`config.mk`:
```
export PLATFORM = asap7
export DESIGN_NAME = regfile_scoreboard
export DESIGN_NICKNAME = d
export VERILOG_FILES = /design/src/rtl/regfile_scoreboard.sv
export SDC_FILE = /design/constraint.sdc
export NUM_CORES = 2
export LEC_CHECK = 0
export BUFFER_PORTS_ARGS = -buffer_cell BUFx4_ASAP7_75t_R
export CAP_MARGIN = 20
export CORE_ASPECT_RATIO = 0.75
export CORE_MARGIN = 0.75
export CORE_UTILIZATION = 50
export CORNER = BC
export DETAILED_ROUTE_END_ITERATION = 10
export GPL_TIMING_DRIVEN = 0
export PLACE_DENSITY = 0.78
export SETUP_SLACK_MARGIN = 10.0
export SLEW_MARGIN = 20
export SYNTH_ARGS = -nofsm -noshare
export SYNTH_HDL_FRONTEND = slang
export SYNTH_SLANG_ARGS = --single-unit
```
`constraint.sdc`:
```
# times in ps, capacitances in fF
create_clock -name clk -period 3760 [get_ports clk]
set_input_delay 1128 -clock clk [delete_from_list [all_inputs] [get_ports clk]]
set_output_delay 1128 -clock clk [all_outputs]
set_load 2 [all_outputs]
```
`src/rtl/regfile_scoreboard.sv`:
```
// Register file with per-register busy scoreboard for in-order issue.
// Two combinational read ports with optional writeback forwarding.
module regfile_scoreboard #(
  parameter int XLEN      = 32,
  parameter int NREGS     = 32,
  parameter int AW        = 5,
  parameter int BYPASS    = 1,
  parameter int RST_INDEX = 1
) (
  input  logic            clk,
  input  logic            rst,
  input  logic [AW-1:0]   rs1_addr,
  input  logic [AW-1:0]   rs2_addr,
  output logic [XLEN-1:0] rd1,
  output logic [XLEN-1:0] rd2,
  output logic            rs1_busy,
  output logic            rs2_busy,
  input  logic            issue_valid,
  input  logic [AW-1:0]   issue_rd,
  output logic            issue_ready,
  input  logic            wb_valid,
  input  logic [AW-1:0]   wb_addr,
  input  logic [XLEN-1:0] wb_data,
  output logic [AW:0]     busy_cnt
);

  logic [XLEN-1:0] regs [NREGS];
  logic [NREGS-1:0] busy;
  logic [NREGS-1:0] busy_nxt;
  logic [AW:0]      cnt_nxt;
  logic             wb_act;
  logic             iss_act;

  assign wb_act = wb_valid && !rst && (wb_addr != '0);

  assign issue_ready = rst || (issue_rd == '0) ||
                       !busy[issue_rd] ||
                       (wb_valid && (wb_addr == issue_rd));

  assign iss_act = issue_valid && issue_ready &&
                   !rst && (issue_rd != '0);

  // Set is applied after clear so a same-edge re-issue keeps the bit.
  always_comb begin
    busy_nxt = busy;
    if (wb_act)
      busy_nxt[wb_addr] = 1'b0;
    if (iss_act)
      busy_nxt[issue_rd] = 1'b1;
    busy_nxt[0] = 1'b0;
    cnt_nxt = '0;
    for (int i = 0; i < NREGS; i++)
      cnt_nxt = cnt_nxt + (AW+1)'(busy_nxt[i]);
  end

  always_ff @(posedge clk or posedge rst) begin
    if (rst) begin
      for (int i = 0; i < NREGS; i++)
        regs[i] <= (RST_INDEX != 0) ? XLEN'(i) : '0;
      busy     <= '0;
      busy_cnt <= '0;
    end else begin
      if (wb_act)
        regs[wb_addr] <= wb_data;
      busy     <= busy_nxt;
      busy_cnt <= cnt_nxt;
    end
  end

  always_comb begin
    rd1      = regs[rs1_addr];
    rs1_busy = busy[rs1_addr];
    if (rs1_addr == '0) begin
      rd1      = '0;
      rs1_busy = 1'b0;
    end else if ((BYPASS != 0) && wb_act &&
                 (wb_addr == rs1_addr)) begin
      rd1      = wb_data;
      rs1_busy = 1'b0;
    end
  end

  always_comb begin
    rd2      = regs[rs2_addr];
    rs2_busy = busy[rs2_addr];
    if (rs2_addr == '0) begin
      rd2      = '0;
      rs2_busy = 1'b0;
    end else if ((BYPASS != 0) && wb_act &&
                 (wb_addr == rs2_addr)) begin
      rd2      = wb_data;
      rs2_busy = 1'b0;
    end
  end

endmodule

```
`asap7_excerpts/config.mk`:
```
# Excerpt of asap7/config.mk
# The design's config.mk overrides what is set with ?=.
export DONT_USE_CELLS          = *x1p*_ASAP7* *xp*_ASAP7*
export DONT_USE_CELLS          += SDF* ICG*
export PLACE_DENSITY ?= 0.60
export MIN_ROUTING_LAYER       ?= M2
export MIN_CLK_ROUTING_LAYER   ?= M4
export MAX_ROUTING_LAYER       ?= M7
```
`asap7_excerpts/tech.lef`:
```
# Excerpt of asap7/lef/asap7_tech_1x_201209.lef
LAYER M2
  TYPE ROUTING ;
  DIRECTION HORIZONTAL ;
  WIDTH 0.018 ;
  PITCH 0.045 0.036 ;
END M2
LAYER M3
  TYPE ROUTING ;
  DIRECTION VERTICAL ;
  PITCH 0.036 ;
  WIDTH 0.018 ;
END M3
LAYER M4
  TYPE ROUTING ;
  DIRECTION HORIZONTAL ;
  PITCH 0.048 ;
  WIDTH 0.024 ;
END M4
LAYER M5
  TYPE ROUTING ;
  DIRECTION VERTICAL ;
  PITCH 0.048 ;
  WIDTH 0.024 ;
END M5
LAYER M6
  TYPE ROUTING ;
  DIRECTION HORIZONTAL ;
  PITCH 0.064 ;
  WIDTH 0.032 ;
END M6
LAYER M7
  TYPE ROUTING ;
  DIRECTION VERTICAL ;
  PITCH 0.064 ;
  WIDTH 0.032 ;
  TYPE ROUTING ;
  DIRECTION VERTICAL ;
END M7
# Excerpt of asap7/lef/asap7sc7p5t_28_R_1x_220121a.lef
SITE asap7sc7p5t
  CLASS CORE ;
  SIZE 0.054 BY 0.270 ;
END asap7sc7p5t
```
`asap7_excerpts/setRC.tcl`:
```
# Excerpt of asap7/setRC.tcl
# Resistance in kohm and capacitance in fF, per um of wire. Final timing uses extracted values instead.
set_layer_rc -layer M2 -resistance 4.62311E-02 -capacitance 1.84542E-01
set_layer_rc -layer M3 -resistance 3.63251E-02 -capacitance 1.53955E-01
set_layer_rc -layer M4 -resistance 2.03083E-02 -capacitance 1.89434E-01
set_layer_rc -layer M5 -resistance 1.93005E-02 -capacitance 1.71593E-01
set_layer_rc -layer M6 -resistance 1.18619E-02 -capacitance 1.76146E-01
set_layer_rc -layer M7 -resistance 1.25311E-02 -capacitance 1.47030E-01
set_wire_rc -signal -resistance 3.23151E-02 -capacitance 1.73323E-01
set_wire_rc -clock -resistance 5.13971E-02 -capacitance 1.44549E-01
```
`asap7_excerpts/cells.lib`:
```
/* An excerpt, not the whole library; the values are those that the flow read. Cells: for some kinds
   of gate, the type with the most total area after synthesis. Some cells of the worst setup path
   after synthesis are included. Delay tables are given for some arcs of that path, cut to the rows
   and columns near its slews and loads. Of an arc's conditions, only those that set its delay on
   the path are kept. Units and nominal conditions, the same in each file, are given once.
   Everything else is left out. */
/* asap7/lib/NLDM/asap7sc7p5t_INVBUF_RVT_FF_nldm_220122.lib.gz */
library (asap7sc7p5t_INVBUF_RVT_FF_nldm_211120) {
  delay_model : table_lookup;
  capacitive_load_unit (1,ff);
  leakage_power_unit : "1pW";
  time_unit : "1ps";
  voltage_unit : "1V";
  input_threshold_pct_fall : 50;
  input_threshold_pct_rise : 50;
  nom_temperature : 0;
  nom_voltage : 0.77;
  output_threshold_pct_fall : 50;
  output_threshold_pct_rise : 50;
  slew_lower_threshold_pct_fall : 10;
  slew_lower_threshold_pct_rise : 10;
  slew_upper_threshold_pct_fall : 90;
  slew_upper_threshold_pct_rise : 90;
  operating_conditions (PVT_0P77V_0C) {
    process : 1;
    temperature : 0;
    voltage : 0.77;
  }
  lu_table_template (delay_template_7x7_x1) {
    variable_1 : input_net_transition;
    variable_2 : total_output_net_capacitance;
  }
  cell (BUFx2_ASAP7_75t_R) {
    area : 0.0729;
    pin (Y) {
      direction : output;
      function : "A";
      timing () {
        related_pin : "A";
        timing_sense : positive_unate;
        timing_type : combinational;
        cell_fall (delay_template_7x7_x1) {
          index_1 ("10, 20, 40");
          index_2 ("2.88, 5.76, 11.52");
          values ( \
            "17.2451, 21.0313, 27.9712", \
            "20.3794, 24.1683, 31.066", \
            "25.2633, 29.1814, 36.1697" \
          );
        }
      }
    }
    pin (A) {
      direction : input;
      capacitance : 0.577042;
    }
  }
  cell (INVx2_ASAP7_75t_R) {
    area : 0.05832;
    pin (Y) {
      direction : output;
      function : "!A";
      timing () {
        related_pin : "A";
        timing_sense : negative_unate;
        timing_type : combinational;
        cell_fall (delay_template_7x7_x1) {
          index_1 ("5, 10, 20");
          index_2 ("46.08, 92.16");
          values ( \
            "56.3383, 109.688", \
            "57.9566, 111.218", \
            "60.9401, 114.352" \
          );
        }
      }
    }
    pin (A) {
      direction : input;
      capacitance : 1.32045;
    }
  }
}
/* asap7/lib/NLDM/asap7sc7p5t_OA_RVT_FF_nldm_211120.lib.gz */
library (asap7sc7p5t_OA_RVT_FF_nldm_211120) {
  lu_table_template (delay_template_7x7_x1) {
    variable_1 : input_net_transition;
    variable_2 : total_output_net_capacitance;
  }
  cell (OA21x2_ASAP7_75t_R) {
    area : 0.10206;
    leakage_power () {
      value : 118.393;
    }
    pin (Y) {
      direction : output;
      function : "(A1 * B) + (A2 * B)";
      timing () {
        related_pin : "B";
        timing_sense : positive_unate;
        timing_type : combinational;
        when : "(A1 * !A2)";
        cell_fall (delay_template_7x7_x1) {
          index_1 ("5, 10, 20");
          index_2 ("1.44, 2.88");
          values ( \
            "12.4676, 14.6307", \
            "14.1212, 16.2854", \
            "17.225, 19.4093" \
          );
        }
      }
    }
    pin (A1) {
      direction : input;
      capacitance : 0.618357;
    }
    pin (A2) {
      direction : input;
      capacitance : 0.64849;
    }
    pin (B) {
      direction : input;
      capacitance : 0.636321;
    }
  }
}
/* asap7/lib/NLDM/asap7sc7p5t_SIMPLE_RVT_FF_nldm_211120.lib.gz */
library (asap7sc7p5t_SIMPLE_RVT_FF_nldm_250407) {
  lu_table_template (delay_template_7x7) {
    variable_1 : input_net_transition;
    variable_2 : total_output_net_capacitance;
  }
  cell (AND2x2_ASAP7_75t_R) {
    area : 0.08748;
    pin (Y) {
      direction : output;
      function : "(A * B)";
      timing () {
        related_pin : "A";
        timing_sense : positive_unate;
        timing_type : combinational;
        cell_fall (delay_template_7x7) {
          index_1 ("160, 320");
          index_2 ("2.88, 5.76, 11.52");
          values ( \
            "46.1448, 50.5439, 57.8752", \
            "62.6412, 67.507, 75.2738" \
          );
        }
      }
    }
    pin (A) {
      direction : input;
      capacitance : 0.565527;
    }
    pin (B) {
      direction : input;
      capacitance : 0.577011;
    }
  }
  cell (NAND2x1_ASAP7_75t_R) {
    area : 0.08748;
    cell_leakage_power : 73.0228;
    leakage_power () {
      value : 73.0228;
    }
    pin (Y) {
      direction : output;
      function : "(!A) + (!B)";
    }
    pin (A) {
      direction : input;
      capacitance : 1.07898;
    }
    pin (B) {
      direction : input;
      capacitance : 1.08055;
    }
  }
  cell (OR4x1_ASAP7_75t_R) {
    area : 0.10206;
    pin (Y) {
      direction : output;
      function : "(A) + (B) + (C) + (D)";
      timing () {
        related_pin : "A";
        timing_sense : positive_unate;
        timing_type : combinational;
        cell_fall (delay_template_7x7) {
          index_1 ("10, 20");
          index_2 ("0.72, 1.44, 2.88");
          values ( \
            "22.7491, 25.6279, 30.3266", \
            "25.4538, 28.3186, 33.0125" \
          );
        }
      }
    }
    pin (A) {
      direction : input;
      capacitance : 0.65693;
    }
    pin (B) {
      direction : input;
      capacitance : 0.613645;
    }
    pin (C) {
      direction : input;
      capacitance : 0.612334;
    }
    pin (D) {
      direction : input;
      capacitance : 0.630443;
    }
  }
}
/* asap7/lib/NLDM/asap7sc7p5t_SEQ_RVT_FF_nldm_220123.lib */
library (asap7sc7p5t_SEQ_RVT_FF_nldm_220123) {
  cell (DFFASRHQNx1_ASAP7_75t_R) {
    area : 0.37908;
    leakage_power () {
      value : 190.671;
    }
    pin (QN) {
      direction : output;
      function : "IQN";
    }
    pin (CLK) {
      direction : input;
      capacitance : 0.503152;
    }
    pin (D) {
      direction : input;
      capacitance : 0.623429;
    }
    pin (RESETN) {
      direction : input;
      capacitance : 0.802909;
    }
    pin (SETN) {
      direction : input;
      capacitance : 1.16446;
    }
    ff (IQN,IQNN) {
      clear : "!SETN";
      clocked_on : "CLK";
      next_state : "!D";
      preset : "!RESETN";
    }
  }
}
```
# [Word-level counts from Yosys, hierarchy flattened]
# Index checks and enable logic that the tools add are counted.
[word_totals] regBits=1061 inputBits=56 elab_cells=133
[op_classes] addsub=30 magnitude_cmp=10 eq_ne=3 mux=29 bitwise_logic=6 n_reduce_logical=21
[op_table] op="bitwise mux 1024 bit" n=1
[op_table] op="2-to-1 mux 32 bit" n=11
[op_table] op="binary-select mux 32 bit (select 5 bit)" n=2
[op_table] op="demux 32 bit (select 5 bit)" n=1
[op_table] op="adder 6 x 1 -> 6 bit" n=25
[op_table] op="AND 32 bit" n=1
[op_table] op="NOT 32 bit" n=1
[op_table] op="OR 32 bit" n=1
[op_table] op="< comparator 5 x 6 -> 1 bit (second input constant)" n=4
[op_table] op=">= comparator 6 bit (second input constant)" n=3
[op_table] op="NOT 5 -> 6 bit" n=3
[op_table] op="binary-select mux 1 bit (select 5 bit)" n=3
[op_table] op="equality test 5 bit" n=3
[op_table] op="logical NOT 5 bit" n=3
[op_table] op="logical AND 1 bit" n=11
[op_table] op="demux 1 bit (select 5 bit)" n=2
[op_table] op=">= comparator 5 x 1 -> 1 bit (second input constant)" n=2
[op_table] op="nonzero test 5 bit" n=2
[op_table] op="2-to-1 mux 1 bit" n=9
[op_table] op="adder 5 x 1 -> 6 bit" n=1
[op_table] op="< comparator 6 x 1 -> 1 bit (second input constant)" n=1
[op_table] op="adder 4 x 1 -> 5 bit" n=1
[op_table] op="adder 3 x 1 -> 4 bit" n=1
[op_table] op="adder 2 x 1 -> 3 bit" n=1
[op_table] op="3 further kinds" n=6

# [Logic depth before layout (Yosys ltp)]
[logic_depth] depth_word=39 ltp_mapped=25 mapped_depth_nobuf=22

# [Least setup slack after synthesis]
# No wires, ideal clock.
[synth_timing] path_kind="input port to output port" startpoint="input port rst" endpoint="output port rd2[13]" arrival_ps=2488.4 setup_slack_ps=143.6 stages=7 n_path_buf=1 path_cell_list="INVx2 AND2x2 NAND3x1 NOR3x1 BUFx2 OR4x1 OA21x2"
[synth_via] elab_chain_cells=6
[synth_lines] element="start, declared" line_no="11" rtl="input logic rst,"
[synth_lines] element="logical NOT 1 bit (no line)"
[synth_lines] element="logical AND 1 bit (2 in a row)" line_no="34" rtl="assign wb_act = wb_valid && !rst && (wb_addr != '0);"
[synth_lines] element="logical AND 1 bit" line_no="89" rtl="end else if ((BYPASS != 0) && wb_act &&"
[synth_lines] element="2-to-1 mux 32 bit" line_no="89"
[synth_lines] element="2-to-1 mux 32 bit" line_no="86" rtl="if (rs2_addr == '0) begin"
[synth_lines] element="end, declared" line_no="15" rtl="output logic [XLEN-1:0] rd2,"
# Every way passes these cells.

# [Final worst setup path]
[layout_timing] startpoint="input port rs2_addr[1]" endpoint="output port rd2[8]"
[layout_via] elab_chain_cells=6 word_cells_on_any_way=9 cone_classes="1 x eq/ne; 5 x mux; 1 x bitwise; 2 x reduce/logical"
[layout_lines] element="start, declared" line_no="13" rtl="input logic [AW-1:0] rs2_addr,"
[layout_lines] element="NOT 5 -> 6 bit (implied by the code)" line_no="84" rtl="rd2 = regs[rs2_addr];"
[layout_lines] element="binary-select mux 32 bit (select 5 bit)" line_no="84"
[layout_lines] element="2-to-1 mux 32 bit (implied by the code) (2 in a row)" line_no="84"
[layout_lines] element="2-to-1 mux 32 bit" line_no="89"
[layout_lines] element="2-to-1 mux 32 bit *" line_no="86"
# Mark *: on every way between the ends. The rest lies on a longest branch, timed or not. The select of a mux whose other input is x is not followed.

# [Use of the excerpt's cells after synthesis]
[synth_cells_by_type] cell="DFFASRHQNx1" n=1028 area_um2=389.694
[synth_cells_by_type] cell="NAND2x1" n=1518 area_um2=132.795
[synth_cells_by_type] cell="OA21x2" n=1163 area_um2=118.696
[synth_cells_by_type] cell="BUFx2" n=699 area_um2=50.957
[synth_cells_by_type] cell="OR4x1" n=151 area_um2=15.411
[synth_cells_by_type] cell="AND2x2" n=129 area_um2=11.285
[synth_cells_by_type] cell="INVx2" n=4 area_um2=0.233
[synth_cells_by_type] cell="other types (35)" n=2705 area_um2=259.116
[synth_cells_by_type] cell="all cells" n=7397 area_um2=978.187

# [Slew, load and delay along the worst setup path after synthesis]
# No wires, ideal clock.
[synth_path_start] path_kind="input port to output port" port_arrival_ps=1128.0
[synth_path_arcs] cell="INVx2" arc="A to Y" edges="rise to fall" in_slew_ps=0.0 output_load_fF=854.62 arc_delay_ps=992.4
[synth_path_arcs] cell="AND2x2" arc="A to Y" edges="fall to fall" in_slew_ps=2111.1 output_load_fF=5.16 arc_delay_ps=255.3
[synth_path_arcs] cell="NAND3x1" arc="A to Y" edges="fall to rise" in_slew_ps=56.2 output_load_fF=2.55 arc_delay_ps=25.8
[synth_path_arcs] cell="NOR3x1" arc="C to Y" edges="rise to fall" in_slew_ps=29.4 output_load_fF=3.04 arc_delay_ps=22.7
[synth_path_arcs] cell="BUFx2" arc="A to Y" edges="fall to fall" in_slew_ps=27.2 output_load_fF=5.29 arc_delay_ps=25.3
[synth_path_arcs] cell="OR4x1" arc="A to Y" edges="fall to fall" in_slew_ps=16.6 output_load_fF=0.63 arc_delay_ps=24.2
[synth_path_arcs] cell="OA21x2" arc="B to Y" edges="fall to fall" in_slew_ps=9.5 output_load_fF=2.00 arc_delay_ps=14.8
[synth_path_end] arrival_ps=2488.4 t_required_ps=2632.0 setup_slack_ps=143.6

==> results.md <==
- Pleak: 0.6119 µW
- # resized after CTS: 0
- CTS root buf: BUFx16f
- Post-synthesis cell count: 7397
- Largest net degree at the start of global routing: 87
- Antenna cells: 0
- Max rail drop VDD: 1.856 mV
- Vias per cell: 11.37
- Setup_tns: 0 ps
- Worst skew pair latency: 82 ps
- Top_reg_cell synth: DFFASRHQNx1
- Clk_skew: 6.189 ps
- Pre-antenna DRT Iters: 9
- RSZ-0062 raised after global routing: no
- CTS tree: built
- Highest Clock Rate: 0.3848 GHz
- GRT Overall Usage: 29.88%
- Slew margin rel.: 33.01%
- Beginning of the critical path: rs2_addr[1]
- Seq/Total Area, Yosys: 39.84%
- Status: finished, final reports clean
- Hold_buf cts: 0
- CTS sink cnt: 1028
- DRC Markers: 0
- DRT Wirelength: 55170 µm
- Final setup margin: 1161 ps
- Wire length on M2: 10580 µm
- CP Class: input port to output pin
- Crit path launch type: input port
- Reg2reg start: busy[19]
- WL per Instance: 6.079 µm
- Worst-Margin Slew: 214.4 ps
- TritonCTS buffer count: 51
- M4 routed WL: 14790 µm
- Async set or reset register ratio after synthesis: 100.0%
- H-tree Lvls: 2
- Area delta synth->final: 10.52%
- Yosys reg bits: 1028
- Core Region: 1943 µm²
- Initial core utilization: 50.35%
- Hold Path Class: flip-flop to flip-flop
- Clock share of power: 25.7%
- Total gr overflow: 0
- Period utilization: 69.12%
- Combinational share of power: 38.6%
- Initial DRC count: 6054
- Sequential Power Share: 35.7%
- Setup Viol. Count Final: 0
- Hold_sp: regs[710]
- I/O pin cnt: 129
- P_int: 929.5 µW
- Minimum clock period after layout: 2599 ps
- Post-synthesis cell area: 978.2 µm²
- Routed wl M3: 18460 µm
- Arr. time, crit path: 1471 ps
- First-pass GRT wire length: 67990 µm
- CP required: 2632 ps
- Pwr per Cell Area: 1346 nW/µm²
- GPL Wtd Cong: 0.9456
- Switch Pwr: 525.1 µW
- Delay of the slowest critical-path stage: 43 ps
- Clk pin slew, worst setup/hold paths: 17 ps
- Routed vias: 103200
- Hold violation count in the final report: 0
- Post-Place Setup Slack: 1185 ps
- Most used cell, CP: BUFx3
- Hpwl dp: 40040 µm
- Library cells used by synthesis: 42
- Max Buffers Root-to-Sink: 3
- Crit path capture type: output pin
- Die W: 52.57 µm
- Power, Total: 1455 µW
- Buffers on Ports: 117
- Critical Path Fanout Max: 10
- Antenna-violating nets left: 0
- CP Cell Sequence: BUFx3, INVx2, AND2x2, BUFx2, BUFx3, AOI21x1, AO21x1, OA211x2, AO32x1, BUFx4
- Layout cell share with drive strength beyond 1: 37.78%
- Worst path slowest cell: BUFx3
- Ys Warns: 1
- Post-CTS Setup Inserts: 0
- Max-cap viol count: 0
- Sw frac: 36.08%
- Final #Nets: 8688
- Die footprint: 2093 µm²
- Max Slew Vio Count: 0
- Number of global-route vias before repair: 77610
- Die height: 39.81 µm
- Mapped Avg Cell Area: 0.1322 µm²
- FP Rows: 141
## metal layers
metal / vias up / track usage [%] / part of all wire (%)
M1: 26910 / - / -
M3: 17280 / 43.21 / 33
M6: 480 / 12.36 / 7.3
M7: - / 2.026 / 1.1
M5: 2762 / 19.92 / 12
M2: 49300 / 49.13 / 19
M4: 6499 / 31.98 / 27
## power by group through the flow
stage	Sequential [µW]	Combinational [µW]	Clock, µW
finish	520	561	374
global route	519	560	377
detailed placement	524	534	0
global placement	555	528	0
floorplan	532	436	0
CTS	516	536	365
## synth_stat cells (54+ instances only)
library cell     n  area [µm²]
AO21x1         599       52.40
AO221x1         54       7.873
BUFx2          699       50.96
AND2x2         129       11.28
INVx1          523       22.88
OA211x2        761       88.76
DFFASRHQNx1   1028       389.7
OR4x1          151       15.41
BUFx3           67       5.861
NAND2x1       1518       132.8
OA21x2        1163       118.7
OR3x1           84       7.348
OR2x2          116       10.15
AO32x1          81       9.448
AND3x1          82       7.173
## worst max-delay path, delay by kind of cell
family	cells	cell delay [ps]
AND/OR/NAND/NOR	1	40
AO/OA/AOI/OAI	4	114
buffers and inverters	5	144
## final cells by class
cell class	count	area, µm²
repair buffers	131	16.43
flip-flops and latches	1028	389.7
tie cells	1029	45.01
inverters	527	23.17
well taps	425	12.39
clock inverters	15	2.318
fillers	9873	861.6
multi-input cells	5067	507.5
clock buffers	80	26.81
plain buffers	773	57.75
## metrics by stage
step	instance area, µm²	instances	hold slack [ps]	util, %
3_3_place_gp	1047	8966	45.00	53.92
2_1_floorplan	1023	8424	43.30	-
4_1_cts	1081	9075	45.73	55.65
5_1_grt	1081	9075	47.04	55.65
3_5_place_dp	1052	8980	45.49	54.15
6_report	1081	9075	46.64	55.65
## flip-flops by register name, indices dropped and copies added, names as in the netlist
name and count:
busy 31, regs 992, busy_cnt 5
## placed cells by master, fill, tap and decap left out, types with 82 or more instances in the layout
| cell type | netlist | layout |
|---|---|---|
| AND3x1 | 82 | 82 |
| TIEHIx1 | 1 | 1028 |
| INVx1 | 523 | 523 |
| OR2x2 | 116 | 116 |
| OA211x2 | 761 | 761 |
| DFFASRHQNx1 | 1028 | 1028 |
| OR3x1 | 84 | 84 |
| AND2x2 | 129 | 129 |
| AO21x1 | 599 | 599 |
| NAND2x1 | 1518 | 1518 |
| BUFx4 | 0 | 117 |
| OA21x2 | 1163 | 1163 |
| BUFx2 | 699 | 708 |
| OR4x1 | 151 | 151 |
## cell families (layout without fill, tap and decap cells)
logic type	Yosys count	count (layout)	synth area share (%)
xor+xnor	18	18	0.2951
simple gates	2146	2146	19.47
fa+ha+maj	26	26	0.5276
buf+inv	1300	1526	8.266
flops	1028	1028	39.84
compound gates	2877	2877	31.60
other cells	2	1029	0.008943
## final timing paths
check / to / slack (ps) / cells past startpoint
hold reg to reg: regs[710] / 47 / 1
setup reg to reg: busy_cnt[3] / 3033 / 22
hold / removal: regs[710] / 47 / 1
min in group asynchronous: busy[1] / 1063 / 2
max in group asynchronous: regs[641] / 2245 / 8
setup / recovery: rd2[8] / 1161 / 10
(Power assumes the default switching activity.)
